**config.mk**
```make
export PLATFORM = ihp-sg13g2
export DESIGN_NAME = tx_frame_scheduler
export DESIGN_NICKNAME = d
export VERILOG_FILES = /design/src/rtl/tx_frame_scheduler.sv
export SDC_FILE = /design/constraint.sdc
export NUM_CORES = 1
export LEC_CHECK = 0
export BUFFER_PORTS_ARGS = -buffer_cell sg13g2_buf_4
export CAP_MARGIN = 25
export CELL_PAD_IN_SITES_DETAIL_PLACEMENT = 1
export CELL_PAD_IN_SITES_GLOBAL_PLACEMENT = 1
export CORE_UTILIZATION = 40
export CTS_CLUSTER_DIAMETER = 200
export DETAILED_ROUTE_END_ITERATION = 16
export PLACE_DENSITY_LB_ADDON = 0.1
export SYNTH_ARGS = -nofsm -noshare
export SYNTH_HDL_FRONTEND = slang
export SYNTH_SLANG_ARGS = --single-unit
export TNS_END_PERCENT = 100
```
**constraint.sdc**
```tcl
create_clock -name clk5MHz -period 1.4 [get_ports clk5MHz]
set_input_delay 0.07 -clock clk5MHz [delete_from_list [all_inputs] [get_ports clk5MHz]]
set_output_delay 0.07 -clock clk5MHz [all_outputs]
set_load 0.02 [all_outputs]
```
**src/rtl/tx_frame_scheduler.sv**
```systemverilog
// Frame scheduler for the RS-485 telemetry transmitter: fetches WORDS words per period from the
// service/telemetry sources, strobes them into the transmitter, then re-arms it with one extra write.
module tx_frame_scheduler #(
  parameter int          WORDS        = 97,
  parameter int          SVC_SLOTS    = 4,
  parameter int          FRAME_PERIOD = 50000,
  parameter int          RD_TIMEOUT   = 16,
  parameter int          TX_TIMEOUT   = 40000,
  parameter logic [17:0] FILL_WORD    = 18'h0
) (
  input  logic        clk5MHz,
  input  logic        rst_n,
  output logic        svc_rd,
  output logic [6:0]  svc_addr,
  input  logic        svc_vld,
  input  logic [17:0] svc_data,
  output logic        tlm_rd,
  output logic [6:0]  tlm_addr,
  input  logic        tlm_vld,
  input  logic [17:0] tlm_data,
  output logic        wrEn,
  output logic [17:0] data_in,
  input  logic        accept,
  input  logic        clr,
  output logic        busy,
  output logic [15:0] frame_cnt,
  output logic        underrun,
  output logic        overrun,
  output logic        tx_err
);

  localparam int PW = (FRAME_PERIOD > 1) ? $clog2(FRAME_PERIOD) : 1;
  localparam int CW = $clog2((TX_TIMEOUT > RD_TIMEOUT) ? TX_TIMEOUT : RD_TIMEOUT) + 1;

  typedef enum logic [2:0] {
    S_IDLE, S_FETCH, S_WAIT, S_STB_H, S_STB_L, S_WAIT_ACC, S_WAIT_DONE, S_ARM
  } state_t;

  state_t         state_q, state_d;
  logic [6:0]     slot_q, slot_d;
  logic [CW-1:0]  cnt_q, cnt_d;
  logic [PW-1:0]  timer_q, timer_d;
  logic           pending_q, pending_d;
  logic           busy_q, busy_d;
  logic [17:0]    data_q, data_d;
  logic [15:0]    frame_cnt_q, frame_cnt_d;
  logic           underrun_q, underrun_d;
  logic           overrun_q, overrun_d;
  logic           tx_err_q, tx_err_d;
  logic           tx_fail_q, tx_fail_d;

  logic wrap, use_svc, tx_exp, set_under, set_tx, pend_take;

  always_comb begin
    state_d     = state_q;
    slot_d      = slot_q;
    cnt_d       = cnt_q;
    busy_d      = busy_q;
    data_d      = data_q;
    frame_cnt_d = frame_cnt_q;
    tx_fail_d   = tx_fail_q;
    set_under   = 1'b0;
    set_tx      = 1'b0;
    pend_take   = 1'b0;

    wrap    = (timer_q == PW'(FRAME_PERIOD - 1));
    timer_d = wrap ? '0 : timer_q + PW'(1);
    use_svc = (slot_q < 7'(SVC_SLOTS));
    tx_exp  = (cnt_q == CW'(TX_TIMEOUT - 1));

    case (state_q)
      S_IDLE: begin
        if (pending_q) begin
          pend_take = 1'b1;
          slot_d    = '0;
          busy_d    = 1'b1;
          tx_fail_d = 1'b0;
          state_d   = S_FETCH;
        end
      end
      S_FETCH: begin
        cnt_d   = '0;
        state_d = S_WAIT;
      end
      S_WAIT: begin
        // only the source that was asked may answer; the other one's vld is ignored
        if (use_svc ? svc_vld : tlm_vld) begin
          data_d  = use_svc ? svc_data : tlm_data;
          cnt_d   = '0;
          state_d = S_STB_H;
        end else if (cnt_q == CW'(RD_TIMEOUT - 1)) begin
          data_d    = FILL_WORD;
          set_under = 1'b1;
          cnt_d     = '0;
          state_d   = S_STB_H;
        end else begin
          cnt_d = cnt_q + CW'(1);
        end
      end
      S_STB_H: begin
        if (cnt_q == CW'(1)) begin
          cnt_d   = '0;
          state_d = S_STB_L;
        end else begin
          cnt_d = cnt_q + CW'(1);
        end
      end
      S_STB_L: begin
        if (cnt_q == CW'(1)) begin
          cnt_d = '0;
          if (slot_q == 7'(WORDS - 1)) begin
            state_d = S_WAIT_ACC;
          end else begin
            slot_d  = slot_q + 7'd1;
            state_d = S_FETCH;
          end
        end else begin
          cnt_d = cnt_q + CW'(1);
        end
      end
      S_WAIT_ACC, S_WAIT_DONE: begin
        // one timeout window covers both the rise and the fall of accept
        if (tx_exp) begin
          set_tx    = 1'b1;
          tx_fail_d = 1'b1;
          data_d    = FILL_WORD;
          cnt_d     = '0;
          state_d   = S_ARM;
        end else if (state_q == S_WAIT_ACC && accept) begin
          cnt_d   = cnt_q + CW'(1);
          state_d = S_WAIT_DONE;
        end else if (state_q == S_WAIT_DONE && !accept) begin
          data_d  = FILL_WORD;
          cnt_d   = '0;
          state_d = S_ARM;
        end else begin
          cnt_d = cnt_q + CW'(1);
        end
      end
      S_ARM: begin
        if (cnt_q == CW'(3)) begin
          cnt_d   = '0;
          busy_d  = 1'b0;
          state_d = S_IDLE;
          if (!tx_fail_q) frame_cnt_d = frame_cnt_q + 16'd1;
        end else begin
          cnt_d = cnt_q + CW'(1);
        end
      end
      default: state_d = S_IDLE;
    endcase

    pending_d  = wrap ? 1'b1 : (pend_take ? 1'b0 : pending_q);
    overrun_d  = (wrap && busy_q) ? 1'b1 : (clr ? 1'b0 : overrun_q);
    underrun_d = set_under ? 1'b1 : (clr ? 1'b0 : underrun_q);
    tx_err_d   = set_tx ? 1'b1 : (clr ? 1'b0 : tx_err_q);
  end

  always_ff @(posedge clk5MHz or negedge rst_n) begin
    if (!rst_n) begin
      state_q     <= S_IDLE;
      slot_q      <= '0;
      cnt_q       <= '0;
      timer_q     <= '0;
      pending_q   <= 1'b0;
      busy_q      <= 1'b0;
      data_q      <= '0;
      frame_cnt_q <= '0;
      underrun_q  <= 1'b0;
      overrun_q   <= 1'b0;
      tx_err_q    <= 1'b0;
      tx_fail_q   <= 1'b0;
    end else begin
      state_q     <= state_d;
      slot_q      <= slot_d;
      cnt_q       <= cnt_d;
      timer_q     <= timer_d;
      pending_q   <= pending_d;
      busy_q      <= busy_d;
      data_q      <= data_d;
      frame_cnt_q <= frame_cnt_d;
      underrun_q  <= underrun_d;
      overrun_q   <= overrun_d;
      tx_err_q    <= tx_err_d;
      tx_fail_q   <= tx_fail_d;
    end
  end

  // addresses are gated so they read 0 whenever no request is out
  assign svc_rd    = (state_q == S_FETCH) && use_svc;
  assign tlm_rd    = (state_q == S_FETCH) && !use_svc;
  assign svc_addr  = svc_rd ? slot_q : 7'd0;
  assign tlm_addr  = tlm_rd ? (slot_q - 7'(SVC_SLOTS)) : 7'd0;
  assign wrEn      = (state_q == S_STB_H) || ((state_q == S_ARM) && (cnt_q < CW'(2)));
  assign data_in   = data_q;
  assign busy      = busy_q;
  assign frame_cnt = frame_cnt_q;
  assign underrun  = underrun_q;
  assign overrun   = overrun_q;
  assign tx_err    = tx_err_q;

endmodule
```
**ihp-sg13g2_excerpts/config.mk**
```make
# Excerpt of ihp-sg13g2/config.mk
# A value set with ?= is a default, which the design's own settings replace.
export DONT_USE_CELLS += \
sg13g2_lgcp_1 \
sg13g2_sighold \
sg13g2_slgcp_1 \
sg13g2_dfrbp_2
export IO_PLACER_V ?= Metal2
export IO_PLACER_H ?= Metal3
export CORE_MARGIN ?= 17.5
export PLACE_DENSITY ?= 0.65
export MIN_ROUTING_LAYER    ?= Metal2
export MAX_ROUTING_LAYER    ?= Metal5
```
**ihp-sg13g2_excerpts/tech.lef**
```lef
# Excerpt of ihp-sg13g2/lef/sg13g2_tech.lef
LAYER Metal1
  TYPE ROUTING ;
  DIRECTION HORIZONTAL ;
  PITCH 0.42 ;
  WIDTH 0.16 ;
END Metal1
LAYER Metal2
  TYPE ROUTING ;
  DIRECTION VERTICAL ;
  PITCH 0.48 ;
  WIDTH 0.20 ;
END Metal2
LAYER Metal3
  TYPE ROUTING ;
  DIRECTION HORIZONTAL ;
  PITCH 0.42 ;
  WIDTH 0.20 ;
END Metal3
LAYER Metal4
  TYPE ROUTING ;
  DIRECTION VERTICAL ;
  PITCH 0.48 ;
  WIDTH 0.20 ;
END Metal4
LAYER Metal5
  TYPE ROUTING ;
  DIRECTION HORIZONTAL ;
  PITCH 0.42 ;
  WIDTH 0.20 ;
END Metal5
# Excerpt of ihp-sg13g2/lef/sg13g2_stdcell.lef
SITE CoreSite
  CLASS CORE ;
  SIZE 0.48 BY 3.78 ;
END CoreSite
```
**ihp-sg13g2_excerpts/setRC.tcl**
```tcl
# Excerpt of ihp-sg13g2/setRC.tcl
# kohm/um and pF/um, for estimates until the routed wires are extracted.
set_layer_rc -layer Metal2 -resistance 2.53519E-03 -capacitance 1.69121E-04
set_layer_rc -layer Metal3 -resistance 1.54329E-03 -capacitance 1.82832E-04
set_layer_rc -layer Metal4 -resistance 6.31424E-04 -capacitance 1.66454E-04
set_layer_rc -layer Metal5 -resistance 6.84051E-04 -capacitance 8.57431E-05
set_wire_rc -signal -resistance 2.07259E-03 -capacitance 1.73072E-04
set_wire_rc -clock -resistance 2.48603E-03 -capacitance 1.44812E-04
```
**ihp-sg13g2_excerpts/cells.lib**
```liberty
/* Parts of the Liberty data used for synthesis and timing (excerpt, values as in the source).
   Cells: for some kinds of gate, the type with the most instances after synthesis of the first run.
   Some cells of the worst setup path after synthesis of the first run are included. Some of that
   path's arcs have their delay table, in full. The other tables are samples, cut to their first
   index points. Everything else is left out. */
/* ihp-sg13g2/lib/sg13g2_stdcell_typ_1p20V_25C.lib */
library (sg13g2_stdcell_typ_1p20V_25C) {
  delay_model : table_lookup;
  capacitive_load_unit (1,pf);
  leakage_power_unit : "1pW";
  time_unit : "1ns";
  voltage_unit : "1V";
  nom_temperature : 25;
  nom_voltage : 1.2;
  operating_conditions (sg13g2_stdcell_typ_1p20V_25C) {
    process : 1;
    temperature : 25;
    voltage : 1.2;
  }
  power_lut_template (POWER_7x7ds1) {
    variable_1 : input_transition_time;
    variable_2 : total_output_net_capacitance;
  }
  lu_table_template (TIMING_DELAY_7x7ds1) {
    variable_1 : input_net_transition;
    variable_2 : total_output_net_capacitance;
  }
  power_lut_template (passive_POWER_7x1ds1) {
    variable_1 : input_transition_time;
  }
  cell (sg13g2_a21oi_1) {
    area : 9.072;
    cell_leakage_power : 114.477;
    pin (Y) {
      direction : "output";
      function : "!((A1*A2)+B1)";
    }
    pin (A1) {
      direction : "input";
      capacitance : 0.00301392;
      rise_capacitance : 0.00298592;
      fall_capacitance : 0.00304192;
    }
    pin (A2) {
      direction : "input";
      capacitance : 0.00304949;
      rise_capacitance : 0.00309582;
      fall_capacitance : 0.00300316;
    }
    pin (B1) {
      direction : "input";
      capacitance : 0.00287829;
      rise_capacitance : 0.0029488;
      fall_capacitance : 0.00280779;
    }
  }
  cell (sg13g2_dfrbpq_1) {
    area : 48.9888;
    cell_leakage_power : 510.516;
    pin (Q) {
      direction : "output";
      function : "IQ";
    }
    pin (CLK) {
      direction : "input";
      capacitance : 0.00276968;
      rise_capacitance : 0.00296935;
      fall_capacitance : 0.00253673;
      internal_power () {
        rise_power (passive_POWER_7x1ds1) {
          index_1 ("0.0186, 0.0966");
          values ( \
            "0.0110468, 0.0106605" \
          );
        }
      }
    }
    pin (D) {
      direction : "input";
      capacitance : 0.00141962;
      rise_capacitance : 0.00140953;
      fall_capacitance : 0.00142972;
    }
    pin (RESET_B) {
      direction : "input";
      capacitance : 0.00508666;
      rise_capacitance : 0.00509659;
      fall_capacitance : 0.00507838;
    }
    ff (IQ,IQN) {
      clear : "RESET_B'";
      clocked_on : "CLK";
      next_state : "D";
    }
  }
  cell (sg13g2_nand2_1) {
    area : 7.2576;
    cell_leakage_power : 81.2456;
    pin (Y) {
      direction : "output";
      function : "!(A*B)";
      internal_power () {
        related_pin : "B";
        rise_power (POWER_7x7ds1) {
          index_1 ("0.0186, 0.0966");
          index_2 ("0.001, 0.0234");
          values ( \
            "0.00191815, 0.00206323", \
            "0.00176814, 0.00192937" \
          );
        }
      }
    }
    pin (A) {
      direction : "input";
      capacitance : 0.00288593;
      rise_capacitance : 0.00292764;
      fall_capacitance : 0.00284422;
    }
    pin (B) {
      direction : "input";
      capacitance : 0.00297812;
      rise_capacitance : 0.00309603;
      fall_capacitance : 0.0028602;
    }
  }
  cell (sg13g2_nand3_1) {
    area : 9.072;
    pin (Y) {
      direction : "output";
      function : "!(A*B*C)";
      timing () {
        related_pin : "C";
        timing_sense : negative_unate;
        timing_type : combinational;
        cell_fall (TIMING_DELAY_7x7ds1) {
          index_1 ("0.0186, 0.0966, 0.174, 0.3294, 0.6408, 1.263, 2.5074");
          index_2 ("0.001, 0.0234, 0.039, 0.0648, 0.108, 0.18, 0.3");
          values ( \
            "0.0571511, 0.192513, 0.285443, 0.439264, 0.696317, 1.12471, 1.839", \
            "0.0828929, 0.223763, 0.317191, 0.471129, 0.728545, 1.15743, 1.87152", \
            "0.099889, 0.250183, 0.344842, 0.499122, 0.756678, 1.18554, 1.8998", \
            "0.123249, 0.295429, 0.395541, 0.55316, 0.811579, 1.24064, 1.95658", \
            "0.153729, 0.37037, 0.482429, 0.65214, 0.919915, 1.35218, 2.06685", \
            "0.191117, 0.4857, 0.621321, 0.817591, 1.11162, 1.56554, 2.29138", \
            "0.248953, 0.650458, 0.832689, 1.07665, 1.42319, 1.93123, 2.70611" \
          );
        }
      }
    }
    pin (A) {
      direction : "input";
      capacitance : 0.00287977;
      rise_capacitance : 0.00291574;
      fall_capacitance : 0.0028438;
    }
    pin (B) {
      direction : "input";
      capacitance : 0.00300949;
      rise_capacitance : 0.00311491;
      fall_capacitance : 0.00290407;
    }
    pin (C) {
      direction : "input";
      capacitance : 0.00297917;
      rise_capacitance : 0.00310025;
      fall_capacitance : 0.00285809;
    }
  }
  cell (sg13g2_nor2_1) {
    area : 7.2576;
    cell_leakage_power : 82.9235;
    pin (Y) {
      direction : "output";
      function : "!(A+B)";
    }
    pin (A) {
      direction : "input";
      capacitance : 0.00304068;
      rise_capacitance : 0.00301218;
      fall_capacitance : 0.00306918;
    }
    pin (B) {
      direction : "input";
      capacitance : 0.00291906;
      rise_capacitance : 0.00299277;
      fall_capacitance : 0.00284534;
    }
  }
  cell (sg13g2_nor4_1) {
    area : 10.8864;
    pin (Y) {
      direction : "output";
      function : "!(A+B+C+D)";
      timing () {
        related_pin : "D";
        timing_sense : negative_unate;
        timing_type : combinational;
        cell_rise (TIMING_DELAY_7x7ds1) {
          index_1 ("0.0186, 0.0966, 0.174, 0.3294, 0.6408, 1.263, 2.5074");
          index_2 ("0.001, 0.0234, 0.039, 0.0648, 0.108, 0.18, 0.3");
          values ( \
            "0.0712824, 0.340684, 0.524092, 0.827121, 1.33399, 2.17858, 3.58569", \
            "0.0957404, 0.36616, 0.550425, 0.854404, 1.36177, 2.2068, 3.61504", \
            "0.114737, 0.393262, 0.577371, 0.881373, 1.38924, 2.23396, 3.64324", \
            "0.142229, 0.450934, 0.636209, 0.939482, 1.44672, 2.29249, 3.70033", \
            "0.181979, 0.553765, 0.752806, 1.06226, 1.56895, 2.41377, 3.82111", \
            "0.239627, 0.705366, 0.941185, 1.28362, 1.81035, 2.65385, 4.05714", \
            "0.326447, 0.919395, 1.21411, 1.62979, 2.23262, 3.13332, 4.55137" \
          );
        }
      }
    }
    pin (A) {
      direction : "input";
      capacitance : 0.00298675;
      rise_capacitance : 0.0029524;
      fall_capacitance : 0.00302109;
    }
    pin (B) {
      direction : "input";
      capacitance : 0.003003;
      rise_capacitance : 0.00299387;
      fall_capacitance : 0.00301212;
    }
    pin (C) {
      direction : "input";
      capacitance : 0.00297233;
      rise_capacitance : 0.00298617;
      fall_capacitance : 0.00295848;
    }
    pin (D) {
      direction : "input";
      capacitance : 0.00283259;
      rise_capacitance : 0.00292446;
      fall_capacitance : 0.00274073;
    }
  }
  cell (sg13g2_xnor2_1) {
    area : 14.5152;
    cell_leakage_power : 194.767;
    pin (Y) {
      direction : "output";
      function : "!(A^B)";
    }
    pin (A) {
      direction : "input";
      capacitance : 0.00562179;
      rise_capacitance : 0.00565498;
      fall_capacitance : 0.0055886;
    }
    pin (B) {
      direction : "input";
      capacitance : 0.00508831;
      rise_capacitance : 0.00510961;
      fall_capacitance : 0.00506701;
    }
  }
}
```
# After elaboration in Yosys (flattened, before gate mapping)
# Cells that the tools add are included.
dict set report totals {
  inputBits 42
  elab_cells 123
  output_inout_bits 55
  reg_bits 83
}
dict set report classes {
  n_reduce_logical 27
  n_mux 53
  bitwise_logic 1
  add_sub_neg 5
  n_eq_ne 23
  order_cmp 2
}
# cell n
set ops {}
lappend ops {{$mux W17} 7}
lappend ops {{$mux W18} 6}
lappend ops {{$pmux W17 S5} 1}
lappend ops {{$pmux W18 S2} 1}
lappend ops {{$mux W7} 5}
lappend ops {{$add A16 B1 Y16 const B} 2}
lappend ops {{$mux W3} 10}
lappend ops {{$pmux W3 S7} 1}
lappend ops {{$mux W1} 18}
lappend ops {{$add A17 B1 Y17 const B} 1}
lappend ops {{$eq A17 B1 Y1 const B} 1}
lappend ops {{$eq A17 B16 Y1 const B} 1}
lappend ops {{$eq A17 B2 Y1 const B} 1}
lappend ops {{$eq A17 B4 Y1 const B} 1}
lappend ops {{$lt A17 B2 Y1 const B} 1}
lappend ops {{$eq A16 B16 Y1 const B} 1}
lappend ops {{$mux W16} 1}
lappend ops {{$reduce_bool A2 Y1} 8}
lappend ops {{$pmux W7 S2} 1}
lappend ops {{$eq A3 B3 Y1 const B} 4}
lappend ops {{$ne A2 B2 Y1 const B} 6}
lappend ops {{$ne A3 B3 Y1 const B} 3}
lappend ops {{$reduce_and A3 Y1} 3}
lappend ops {{$reduce_and A4 Y1} 2}
lappend ops {{other kinds (16)} 25}

# Longest topological paths before layout
# Gate-level depths: netlist of the first run.
dict set report logic_depth {
  word_depth 6
  depth_mapped 10
  ltp_nobuf 6
}

# Worst setup path after synthesis of the first run
# OpenSTA, ideal clock, no wires.
dict set report synth_timing {
  path_kind {reg-to-reg}
  startpoint {register cnt_q[6]}
  endpoint {register frame_cnt_q[12] (netlist: frame_cnt[12])}
  synth_period_minus_slack_ps 1479
  t_arrival_ps 1354
  stages_incl_launch_ff 10
  required_ps 1275
  n_path_buf 3
  setup_ps 125
  slack_ps -79
  path_cell_list {dfrbpq_1 -> or4_1 -> buf_2 -> nor4_2 -> and4_1 -> buf_2 -> nand3_1 -> buf_2 -> nor4_1 -> xor2_1}
}
dict set report synth_between {
  elab_chain_cells 2
}
# element line
set synth_rtl {}
lappend synth_rtl {{start: declaration} 41} ;# logic [CW-1:0] cnt_q, cnt_d;
lappend synth_rtl {{start signal: assignment} 176} ;# cnt_q <= cnt_d;
lappend synth_rtl {{$eq A17 B2 Y1} 141} ;# if (cnt_q == CW'(3)) begin
lappend synth_rtl {{$reduce_and A3 Y1 (no line)} n/a}
lappend synth_rtl {{end signal: assignment} 181} ;# frame_cnt_q <= frame_cnt_d;
lappend synth_rtl {{end: declaration} 46} ;# logic [15:0] frame_cnt_q, frame_cnt_d;
# No other way between the ends.
# A chain may end at the register's enable or synchronous reset.

# Worst setup path in the final report of the first run
dict set report layout_timing {
  startpoint {register cnt_q[13]}
  endpoint {register frame_cnt_q[12] (netlist: frame_cnt[12])}
}
# Same word-level chain as after synthesis.

# Cells and area after synthesis of the first run, for the excerpt's cell types
# cell n total_area_um2
set synth_cell_usage {}
lappend synth_cell_usage {dfrbpq_1 83 4066.1}
lappend synth_cell_usage {nand2_1 82 595.1}
lappend synth_cell_usage {nor2_1 43 312.1}
lappend synth_cell_usage {a21oi_1 39 353.8}
lappend synth_cell_usage {xnor2_1 26 377.4}
lappend synth_cell_usage {nand3_1 17 154.2}
lappend synth_cell_usage {nor4_1 9 98.0}
lappend synth_cell_usage {{types not in the excerpt (28)} 217 2518.3}
lappend synth_cell_usage {total 516 8475.0}

# Slew, load and delay along the worst setup path after synthesis of the first run
# OpenSTA, ideal clock, no wires.
dict set report synth_path_start {
  path_kind {reg-to-reg}
  launch_clock_arrival_ns 0.0000
}
# cell arc edges input_transition_ns output_load_pF arc_delay_ns out_arrival_ns
set synth_path_arcs {}
lappend synth_path_arcs {dfrbpq_1 {CLK to Q} {rise to fall} 0.0000 0.0138 0.1766 0.1766}
lappend synth_path_arcs {or4_1 {B to X} {fall to fall} 0.0511 0.0026 0.1985 0.3751}
lappend synth_path_arcs {buf_2 {A to X} {fall to fall} 0.0408 0.0203 0.0974 0.4724}
lappend synth_path_arcs {nor4_2 {C to Y} {fall to rise} 0.0441 0.0119 0.1648 0.6372}
lappend synth_path_arcs {and4_1 {B to X} {rise to rise} 0.1640 0.0027 0.1838 0.8210}
lappend synth_path_arcs {buf_2 {A to X} {rise to rise} 0.0403 0.0177 0.0921 0.9131}
lappend synth_path_arcs {nand3_1 {C to Y} {rise to fall} 0.0480 0.0026 0.0765 0.9897}
lappend synth_path_arcs {buf_2 {A to X} {fall to fall} 0.0683 0.0191 0.1088 1.0985}
lappend synth_path_arcs {nor4_1 {D to Y} {fall to rise} 0.0432 0.0052 0.1298 1.2283}
lappend synth_path_arcs {xor2_1 {B to X} {rise to rise} 0.1582 0.0014 0.1255 1.3538}
dict set report synth_capture {
  t_arrival_ns 1.3538
  required_ns 1.2746
  slack_ns -0.0792
}

==> results.md, run 1 <==
- Outcome: complete, but fails checks
- Violations in the final reports: fanout limit, setup timing
- Total of endpoints with negative setup slack in the final report: 37
- Maximum clock frequency: 669 MHz
- Internal cell power: 6.50 mW
- Largest area contributor in the netlist: dfrbpq_1
- Worst Path Arrival: 1.66 ns
- Proportion of power drawn by flip-flops and latches: 43.7%
- Transition time at the pin with the least slew margin: 0.258 ns
- Area contributors post-synth: dfrbpq_1 (48%), nand2_1 (7.0%), xnor2_1 (4.5%)
- Final WS setup: -0.0949 ns
- Metal2 layer wirelength in the final routing: 11,100 µm
- Clock-pin slew on the worst setup and hold paths: 0.03 ns
- Number of input and output port buffers inserted: 91
- RePlAce Congestion: 0.528
- DRC violations left: 0
- Max-slew headroom at the worst pin: 89.7%
- Initial antenna violation count: 0
- Clock sink count: 83
- Worst skew pair latency: 0.30 ns
- Unrepaired setup endpoints after global routing: true
- Type of origin of the critical path: register
- DRT antenna net count: 0
- Startpoint-to-endpoint class of the critical path: register to register
- Htree depth: 4
- Leakage power total: 590 nW
- Avg Synthesized Cell Area: 16.4 µm²
- I/O pin count: 97
- # Max-Cap Violations: 0
- Via count: 4,243
- Logic pwr share: 26.7%
- Sequential share of the synthesized area: 48.0%
- Die height: 181 µm
- Fraction of final layout cells sized beyond drive strength 1: 24.1%
- Fraction of power spent switching nets: 24.4%
- CP max FO: 2
- Worst ir drop on vdd: 15.6 mV
- Number of rows in the core area: 38
- Final max-slew violation count: 0
- Layout Skew: 0.00820 ns
- Std-Cell Core Area: 20,800 µm²
- Pre-Repair DR Iteration Count: 4
- Clock Power Share: 29.6%
- Mean number of vias per cell: 5.71
- Longest individual stage delay on the worst path: 0.24 ns
- Power density over the cells: 745 nW/µm²
- Share of the core filled with cells in the final layout: 55.5%
- Global route overflow: 0
- Switching pwr: 2.10 mW
- Most common library cells after synthesis: dfrbpq_1 (83), nand2_1 (82), nor2_1 (43)
- Area fraction of the dominant cell type after synthesis: 48.0%
- Critical Path Most Common Cell: nor4_2
- CTS tree: built
- Metal3 wire length: 8280 µm
- Cells along the critical path: or4_1, buf_2, nor4_2, and4_2, nand3_1, buf_1, nor4_2, xor2_1
- DP Worst Slack: -0.0471 ns
- Die span in x: 181 µm
- Synth warnings: 1
- Number of unique standard cell types used by synthesis: 35
- Wirelength, routed: 19,500 µm
- Shortest clock period the worst path allows after layout: 1.49 ns
- Ys flop type: dfrbpq_1
- Class of the most critical hold timing path: input pin to register
- HPWL after detailed placement: 15,300 µm
- Part of the cycle the worst path needs: 107%
- Data required time of the critical path: 1.57 ns
- Area Overhead vs Synth: 36.3%
- CP max stage cell: and4_2
- Post-Synthesis Cell Area: 8480 µm²
- TritonCTS Buffers: 17
- Element type at the critical path end: register
- Initial Util: 40.7%
- Most repeated cell in the gate-level netlist after synthesis: dfrbpq_1
- Number of global-route vias before repair: 4,582
- Num tapcells: 0
- Routed length on Metal4: 138 µm
- Root Driver: buf_8
- Nets@finish: 772
- Total count of hold-check failures in the final report: 0
- Global-route usage over all layers: 8.14%
- Global-route wire length before repair: 30,800 µm
- Synthesis-stage register bit count: 83
- Maximum buffer depth of the clock tree: 2
- DR iter-0 viols: 168
- Wire length per cell: 26.3 µm
- Number of standard cells after synthesis: 516
- Area enclosed by the die boundary: 32,600 µm²
- Antenna cells: 0
- Pin count of the biggest net entering global routing: 17
- Number of max-fanout violations in the final report: 1
-- cell families (layout without fill, tap and decap cells) --
kind of cell / Yosys count / count (layout) / synth area share, %
simple gates: 233 / 233 / 24.6
flops: 83 / 83 / 48.0
compound gates: 75 / 75 / 8.65
buf+inv: 59 / 282 / 6.79
xor+xnor: 46 / 46 / 7.88
mux: 19 / 19 / 4.07
other cells: 1 / 5 / 0.0856
-- critical path: cells and delay by family (launching register included) --
kind	cells	cell delay [ns]
flip-flops	1	0.18
AND/OR/NAND/NOR	5	0.83
XOR/XNOR	1	0.14
buffers and inverters	2	0.21
-- stage by stage --
step	cells	TNS, ns	cell area [µm²]	total power, mW	hold slack (ns)
2_1_floorplan	520	-0.299	8510	5.09	0.167
3_3_place_gp	680	-0.557	10200	5.79	0.277
3_5_place_dp	680	-0.726	10200	5.84	0.276
4_1_cts	737	-1.50	11400	8.55	0.0424
5_1_grt	743	-5.91	11600	9.00	0.0490
6_report	743	-1.80	11600	8.61	0.0558
-- what timing repair did --
action | in CTS | in global routing
resized for setup | 22 | 29
pin swaps | 12 | 15
setup endpoints to repair | 46 | 66
cloned | 0 | 0
setup buffers | 23 | 8
hold buffers | 2 | 0
endpoints found under the hold margin | 4 | 0
-- final cells by class --
cell class	count	area (µm²)
Fill cell	1397	9270
Sequential cell	83	4080
Multi-Input combinational cell	373	3930
Timing Repair Buffer	231	2570
Clock buffer	19	764
Inverter	19	105
Clock inverter	13	70.8
Tie cell	5	36.3
-- worst paths after layout --
kind / slack [ns] / endpoint / cells past startpoint / from
worst max-delay path: -0.09 / frame_cnt[12]$_DFFE_PN0P_ / 8 / cnt_q[13]$_DFFE_PN0P_
worst min-delay path: 0.06 / data_in[0]$_DFFE_PN0P_ / 4 / svc_data[0]
worst max register to register: -0.09 / frame_cnt[12]$_DFFE_PN0P_ / 8 / cnt_q[13]$_DFFE_PN0P_
worst min register to register: 0.30 / frame_cnt[15]$_DFFE_PN0P_ / 1 / frame_cnt[15]$_DFFE_PN0P_
max in group asynchronous: 0.58 / frame_cnt[6]$_DFFE_PN0P_ / 4 / rst_n
min in group asynchronous: 0.35 / slot_q[5]$_DFFE_PN0P_ / 2 / rst_n
-- cell usage in the layout (no fill, tap or decap), drive strengths merged --
master	synthesis	routed
or2	4	4
a22oi	2	2
nor3	21	21
and4	8	8
inv	19	32
and2	9	9
xnor2	26	26
or3	4	4
nand3b	3	3
o21ai	22	22
nand2	82	82
dfrbpq	83	83
nand3	17	17
mux2	19	19
dlygate4sd3	0	2
a221oi	3	3
nor2b	6	6
nor2	43	43
tielo	1	5
a21o	9	9
and3	2	2
nand2b	10	10
nand4	8	8
or4	3	3
xor2	20	20
a21oi	39	39
buf	40	248
nor4	13	13
-- state kept, by name (all words and copies together) (netlist names) --
name,flops
state_q,3
tx_err,1
pending_q,1
underrun,1
busy,1
data_in,18
frame_cnt,16
timer_q,16
cnt_q,17
tx_fail_q,1
slot_q,7
overrun,1
-- power groups by stage --
stage | logic [mW] | clock network, mW | registers (mW)
final | 2.30 | 2.55 | 3.76
after global routing | 2.51 | 2.69 | 3.79
after CTS | 2.20 | 2.59 | 3.77
after detailed placement | 2.05 | 0 | 3.79
after global placement | 2.02 | 0 | 3.78
after floorplan | 1.26 | 0 | 3.83
-- layer usage --
layer | up-vias | track usage, % | share of wire, %
Metal5 | - | 0 | 0
Metal4 | 0 | 0 | 0.71
Metal3 | 33 | 12.4 | 42
Metal2 | 1970 | 21.1 | 57
Metal1 | 2240 | - | -
Power figures use the tool's default switching activity.
==> run 2, diff against run 1 <==
--- a/config.mk
+++ b/config.mk
@@ -5,6 +5,7 @@
 export SDC_FILE = /design/constraint.sdc
 export NUM_CORES = 1
 export LEC_CHECK = 0
+export ABC_AREA = 1
 export BUFFER_PORTS_ARGS = -buffer_cell sg13g2_buf_4
 export CAP_MARGIN = 25
 export CELL_PAD_IN_SITES_DETAIL_PLACEMENT = 1
@@ -12,6 +13,7 @@
 export CORE_UTILIZATION = 40
 export CTS_CLUSTER_DIAMETER = 200
 export DETAILED_ROUTE_END_ITERATION = 16
+export HOLD_SLACK_MARGIN = 0.02
 export PLACE_DENSITY_LB_ADDON = 0.1
 export SYNTH_ARGS = -nofsm -noshare
 export SYNTH_HDL_FRONTEND = slang
==> constraint.sdc (replaced) <==
create_clock -name clk5MHz -period 1.82 [get_ports clk5MHz]
set_input_delay 0.091 -clock clk5MHz [delete_from_list [all_inputs] [get_ports clk5MHz]]
set_output_delay 0.091 -clock clk5MHz [all_outputs]
set_load 0.02 [all_outputs]
==> results.md, run 2 <==
- Most common library cells after synthesis: inv_1 (85), dfrbpq_1 (83), nor2_1 (70)
- Summed negative setup slack over all endpoints: 0 ns (+1.80 ns)
- Synthesis-stage register bit count: 83 (unchanged)
- Largest register FFs: 18 (unchanged)
- Post-Synthesis Cell Area: 7920 µm² (-6.5%)
- DR iter-0 viols: 123 (-27%)
- CTS tree: built
- Sequential share of the synthesized area: 51.3% (+3.4 points)
- Std-Cell Core Area: 19,100 µm² (-8.4%)
- Pre-Repair DR Iteration Count: 4 (unchanged)
- CP max FO: 5 (+3)
- Fraction of power spent switching nets: 25.1% (+0.61 points)
- Area contributors post-synth: dfrbpq_1 (51%), nor2_1 (6.4%), inv_1 (5.8%)
- Layout Skew: 0.0141 ns (+0.00585 ns)
- Clock-pin slew on the worst setup and hold paths: 0.03 ns (about the same)
- Launching element of the worst setup path: state_q[1]$_DFFE_PN0P_
- Worst skew pair latency: 0.30 ns (about the same)
- Worst Path Arrival: 1.81 ns (+0.15 ns)
- Data required time of the critical path: 2.00 ns (+0.43 ns)
- Global-route usage over all layers: 7.46% (-0.68 points)
- Type of origin of the critical path: register
- Startpoint-to-endpoint class of the critical path: register to register
- TritonCTS Buffers: 17 (unchanged)
- Area enclosed by the die boundary: 30,900 µm² (-5.3%)
- Number of placed cells counting well taps: 632 (-7.1%)
- Metal2 layer wirelength in the final routing: 9330 µm (-16%)
- Violations in the final reports: fanout limit
- Class of the most critical hold timing path: input pin to register
- Number of standard cells after synthesis: 519 (+0.58%)
- Initial antenna violation count: 0 (unchanged)
- Final Non-Filler Cells: 664 (-11%)
- Fillcell total: 1,283 (-8.2%)
- Final max-slew violation count: 0 (unchanged)
- Proportion of power drawn by flip-flops and latches: 46.6% (+2.9 points)
- Avg Synthesized Cell Area: 15.3 µm² (-7.1%)
- Initial Util: 41.5% (+0.83 points)
- Unrepaired setup endpoints after global routing: false
- Die height: 176 µm (-2.7%)
- Logic pwr share: 22.1% (-4.6 points)
- Mean number of vias per cell: 5.59 (-2.1%)
- Nets@finish: 695 (-10%)
- Worst hold slack: 0.0738 ns (+0.0180 ns)
- Shortest clock period the worst path allows after layout: 1.63 ns (+0.138 ns)
- DRT antenna net count: 0 (unchanged)
- Root Driver: buf_8
- Ys flop type: dfrbpq_1
- Capturing instance or port of the critical path: frame_cnt[15]$_DFFE_PN0P_
- Number of rows in the core area: 36 (-5.3%)
- I/O pin count: 97 (unchanged)
- Routed length on Metal4: 82 µm (-41%)
- Reg-to-reg critical path startpoint: state_q[1]$_DFFE_PN0P_
- Share of the core filled with cells in the final layout: 53.5% (-2.0 points)
- Register-to-register path setup slack: 0.19 ns (+0.28 ns)
- Element type at the critical path end: register
- Global route overflow: 0 (unchanged)
- Part of the cycle the worst path needs: 89.7% (-17 points)
- Global-route wire length before repair: 26,200 µm (-15%)
- DRC violations left: 0 (unchanged)
- Worst ir drop on vdd: 4.54 mV (-71%)
- Maximum buffer depth of the clock tree: 2 (unchanged)
- RePlAce Congestion: 0.500 (-5.5%)
- Fraction of final layout cells sized beyond drive strength 1: 20.9% (-3.2 points)
- FF-to-FF path depth: 9 (+1)
- Switching pwr: 1.55 mW (-26%)
- Num tapcells: 0 (unchanged)
- Most frequent cells in the layout: inv_1 (98), buf_4 (91), dfrbpq_1 (83)
- Number of global-route vias before repair: 4,028 (-12%)
- Endpoint of the most critical register-to-register path: frame_cnt[15]$_DFFE_PN0P_
- Number of input and output port buffers inserted: 91 (unchanged)
- HPWL after detailed placement: 13,200 µm (-13%)
- Number of unique standard cell types used by synthesis: 31 (-11%)
- Via count: 3,711 (-13%)
- Clock Power Share: 31.3% (+1.7 points)
- Largest area contributor in the netlist: dfrbpq_1
- Total count of hold-check failures in the final report: 0 (unchanged)
- Wirelength, routed: 16,500 µm (-15%)
- Max-slew headroom at the worst pin: 85.7% (-4.0 points)
- Outcome: complete, but fails checks
- Metal3 wire length: 7100 µm (-14%)
- Leakage power total: 561 nW (-4.9%)
- Total of endpoints with negative setup slack in the final report: 0 (-100%)
- Die span in x: 176 µm (-2.7%)
- Most frequent standard cell in the layout excluding fill and tap cells: inv_1
- Internal cell power: 4.63 mW (-29%)
- Pin count of the biggest net entering global routing: 17 (unchanged)
- Wire length per cell: 24.9 µm (-5.3%)
- Area Overhead vs Synth: 28.7%
- Maximum clock frequency: 612 MHz (-8.5%)
- Most repeated cell in the gate-level netlist after synthesis: inv_1
- # Max-Cap Violations: 0 (unchanged)
- Clock sink count: 83 (unchanged)
- Transition time at the pin with the least slew margin: 0.359 ns (+0.100 ns)
- Area fraction of the dominant cell type after synthesis: 51.3% (+3.4 points)
- Worst hold path cell count: 4 (unchanged)
- Htree depth: 4 (unchanged)
- Antenna cells: 0 (unchanged)
- Power density over the cells: 606 nW/µm² (-19%)
- Number of max-fanout violations in the final report: 1 (unchanged)
- Synth warnings: 1 (unchanged)
## run 2: power by group through the flow
stage | clock network, mW | registers (mW) | logic [mW]
2_1_floorplan | 0 | 2.95 | 0.831
3_3_place_gp | 0 | 2.90 | 1.32
3_5_place_dp | 0 | 2.90 | 1.36
4_1_cts | 1.97 | 2.88 | 1.37
5_1_grt | 2.05 | 2.90 | 1.53
6_report | 1.93 | 2.88 | 1.36
## run 2: kinds of logic after synthesis
logic type / Yosys count / share of synthesized area [%]
simple gates: 233 / 25.3
mux: 18 / 4.12
xor+xnor: 19 / 3.48
flops: 83 / 51.3
compound gates: 61 / 7.19
buf+inv: 104 / 8.47
other cells: 1 / 0.0916
## run 2: layout make-up
cell class,instances,area [µm²],area share (%)
Timing Repair Buffer,127,1600,15.7
Clock buffer,17,749,7.35
Tie cell,5,36.3,0.356
Sequential cell,83,4070,39.9
Inverter,88,488,4.79
Clock inverter,13,70.8,0.694
Multi-Input combinational cell,331,3190,31.3
## run 2: metrics by stage
step	power [mW]	setup slack (ns)	cell area [µm²]
after floorplan	3.78	0.408	7950
after global placement	4.22	0.180	9340
after detailed placement	4.26	0.0743	9340
after CTS	6.22	0.0353	10200
after global routing	6.48	0.00112	10200
final	6.18	0.187	10200
## run 2: worst min-delay path by stage
| stage | startpoint | to |
|---|---|---|
| CTS | svc_data[9] | data_in[9]$_DFFE_PN0P_ |
| global placement | clr | tx_err$_DFFE_PN0P_ |
| detailed placement | clr | overrun$_DFFE_PN0P_ |
| floorplan | clr | overrun$_DFFE_PN0P_ |
| finish | svc_data[9] | data_in[9]$_DFFE_PN0P_ |
| global route | svc_data[9] | data_in[9]$_DFFE_PN0P_ |
## run 2: layer usage
metal,global-route usage (%),vias to the layer above,part of all wire (%)
Metal1,-,2004,-
Metal3,11.3,20,43
Metal4,0,0,0.50
Metal2,19.4,1687,57
Metal5,0,-,0
## run 2: timing repair
item	in CTS	in global routing
hold endpoints to repair	3	0
setup endpoints to repair	6	22
pin swaps	0	4
setup buffers	0	1
hold buffers	1	0
gates resized for setup	1	5
## run 2: critical path, cell delays in order, from the launching register on
cell      delay [ns]
dfrbpq_1        0.23
nand2_2         0.12
nor3_2          0.11
nand4_1         0.24
nor2_2          0.16
nand4_1         0.21
nor3_2          0.20
nand3_1         0.14
nand2_1         0.07
nand2_1         0.05
==> run 3, diff against run 2 <==
--- a/config.mk
+++ b/config.mk
@@ -6,7 +6,7 @@
 export NUM_CORES = 1
 export LEC_CHECK = 0
 export ABC_AREA = 1
-export BUFFER_PORTS_ARGS = -buffer_cell sg13g2_buf_4
+export BUFFER_PORTS_ARGS = -buffer_cell sg13g2_buf_2
 export CAP_MARGIN = 25
 export CELL_PAD_IN_SITES_DETAIL_PLACEMENT = 1
 export CELL_PAD_IN_SITES_GLOBAL_PLACEMENT = 1
==> results.md, run 3 (synthesis results as in run 2) <==
- TritonCTS Buffers: 17 (unchanged)
- Most frequent cells in the layout: inv_1 (98), buf_2 (95), dfrbpq_1 (83)
- Power density over the cells: 629 nW/µm² (+3.8%)
- Transition time at the pin with the least slew margin: 0.408 ns (+0.0494 ns)
- Mean number of vias per cell: 5.60 (+0.26%)
- CP max FO: 5 (unchanged)
- Initial antenna violation count: 0 (unchanged)
- Unrepaired setup endpoints after global routing: false
- Largest register FFs: 18 (unchanged)
- HPWL after detailed placement: 13,200 µm (about the same)
- Num tapcells: 0 (unchanged)
- Maximum buffer depth of the clock tree: 2 (unchanged)
- Element type at the critical path end: register
- Type of origin of the critical path: register
- RePlAce Congestion: 0.504 (+0.82%)
- Initial Util: 41.5% (unchanged)
- Startpoint-to-endpoint class of the critical path: register to register
- Register-to-register path setup slack: 0.18 ns (about the same)
- Outcome: complete, but fails checks
- Longest individual stage delay on the worst path: 0.19 ns (-0.05 ns)
- Global-route wire length before repair: 26,400 µm (+0.66%)
- Die span in x: 176 µm (unchanged)
- Layout Skew: 0.00468 ns (-0.00938 ns)
- Std-Cell Core Area: 19,100 µm² (unchanged)
- Multi-input combinational cell area: 3180 µm² (-0.23%)
- Maximum clock frequency: 609 MHz (-0.49%)
- Register area: 4070 µm² (unchanged)
- Nets@finish: 699 (+0.58%)
- Wire length per cell: 25.2 µm (+1.3%)
- Root Driver: buf_8
- Violations in the final reports: fanout limit
- Leakage power total: 575 nW (+2.4%)
- DR iter-0 viols: 136 (+11%)
- Worst skew pair latency: 0.29 ns (about the same)
- Summed negative setup slack over all endpoints: 0 ns (unchanged)
- Number of max-fanout violations in the final report: 1 (unchanged)
- Number of rows in the core area: 36 (unchanged)
- Area Overhead vs Synth: 22.7%
- Number of global-route vias before repair: 4,082 (+1.3%)
- Htree depth: 4 (unchanged)
- Fraction of final layout cells sized beyond drive strength 1: 20.5% (-0.42 points)
- DRT antenna net count: 0 (unchanged)
- Total of endpoints with negative setup slack in the final report: 0 (unchanged)
- Fillcell total: 1,327 (+3.4%)
- Antenna cells: 0 (unchanged)
- Pin count of the biggest net entering global routing: 17 (unchanged)
- Pre-Repair DR Iteration Count: 4 (unchanged)
- Most frequent standard cell in the layout excluding fill and tap cells: inv_1
- Shortest clock period the worst path allows after layout: 1.64 ns (+0.00803 ns)
- Wirelength, routed: 16,800 µm (+1.9%)
- I/O pin count: 97 (unchanged)
- # Max-Cap Violations: 0 (unchanged)
- Number of input and output port buffers inserted: 91 (unchanged)
- Cells along the critical path: inv_1, nand2_2, nor2_1, nand3_1, o21ai_1, nand3_1, buf_1, buf_1, nand2_1, nor3_1, buf_1, nor2_1, nand2_1, o21ai_1
- Class of the most critical hold timing path: input pin to asynchronous set/reset pin
- Total power: 6.12 mW (-0.98%)
- CTS tree: built
- Via count: 3,743 (+0.86%)
- Area enclosed by the die boundary: 30,900 µm² (unchanged)
- Max-slew headroom at the worst pin: 83.7% (-2.0 points)
- Final max-slew violation count: 0 (unchanged)
- DRC violations left: 0 (unchanged)
- Data required time of the critical path: 1.98 ns (-0.02 ns)
- Clock-pin slew on the worst setup and hold paths: 0.03 ns (about the same)
- Clock sink count: 83 (unchanged)
- Total count of hold-check failures in the final report: 0 (unchanged)
- Global route overflow: 0 (unchanged)
- Die height: 176 µm (unchanged)
- Worst ir drop on vdd: 7.21 mV (+59%)
- CP max stage cell: dfrbpq_1
- Worst Path Arrival: 1.80 ns (about the same)
- Global-route usage over all layers: 7.38% (-0.074 points)
- Critical Path Most Common Cell: buf_1
- Part of the cycle the worst path needs: 90.2% (+0.44 points)
-- run 3: changes by cell type in the layout (fill, tap and decap cells not counted) --
cell	delta
buf_1	+4
buf_2	+91
buf_4	-91
nand2_1	+1
nand2_2	-1
nor2_1	+1
nor2_2	-1
-- run 3: power by group --
group	internal (mW)	switching [mW]	total, mW
combinational	0.433	0.859	1.29
sequential	2.78	0.0922	2.87
clock	1.34	0.614	1.95
-- run 3: area by class of cell --
type                    count  share of cell area, %
repair buffers            131                   11.6
multi-input cells         331                   32.7
tie cells                   5                  0.373
flip-flops and latches     83                   41.8
inverters                  88                   5.02
clock buffers              17                   7.71
clock inverters            13                  0.728
-- run 3: worst max-delay path: cells and delay by family, from the launching register on --
family | cells | cell delay (ns)
AO/OA/AOI/OAI | 2 | 0.21
flip-flops | 1 | 0.19
buffers and inverters | 4 | 0.39
AND/OR/NAND/NOR | 8 | 0.70
-- run 3: what timing repair did --
item	CTS	global route
endpoints found under the hold margin	3	0
setup endpoints to repair	0	14
setup buffers	0	6
gates resized for setup	0	3
hold buffers	1	0
-- run 3: path summary, 6_finish.rpt --
check                                       from                        end  cells past startpoint
max                        slot_q[2]$_DFFE_PN0P_      cnt_q[11]$_DFFE_PN0P_                     14
min                                        rst_n       timer_q[5]$_DFF_PN0_                      1
max reg2reg                slot_q[2]$_DFFE_PN0P_      cnt_q[11]$_DFFE_PN0P_                     14
min reg2reg                 timer_q[0]$_DFF_PN0_       timer_q[0]$_DFF_PN0_                      1
max in group asynchronous                  rst_n  frame_cnt[15]$_DFFE_PN0P_                      3
min in group clk5MHz                svc_data[10]    data_in[10]$_DFFE_PN0P_                      4
-- run 3: through the flow --
step / instance area [µm²] / instances / hold WS [ns] / setup slack, ns / util [%]
2_1_floorplan: 7950 / 523 / 0.172 / 0.408 / -
3_3_place_gp: 8830 / 631 / 0.254 / 0.221 / 46.3
3_5_place_dp: 8830 / 631 / 0.270 / 0.131 / 46.3
4_1_cts: 9670 / 662 / 0.0659 / 0.102 / 50.7
5_1_grt: 9720 / 668 / 0.0695 / 0.00271 / 51.0
6_report: 9720 / 668 / 0.0669 / 0.179 / 51.0
-- run 3: metal layers --
| layer | up-vias | routed length [µm] | global-route usage, % |
|---|---|---|---|
| Metal1 | 2018 | - | - |
| Metal2 | 1703 | 9720 | 19.5 |
| Metal3 | 20 | 7030 | 11.0 |
| Metal4 | 2 | 81 | 0 |
| Metal5 | - | 5 | 0 |
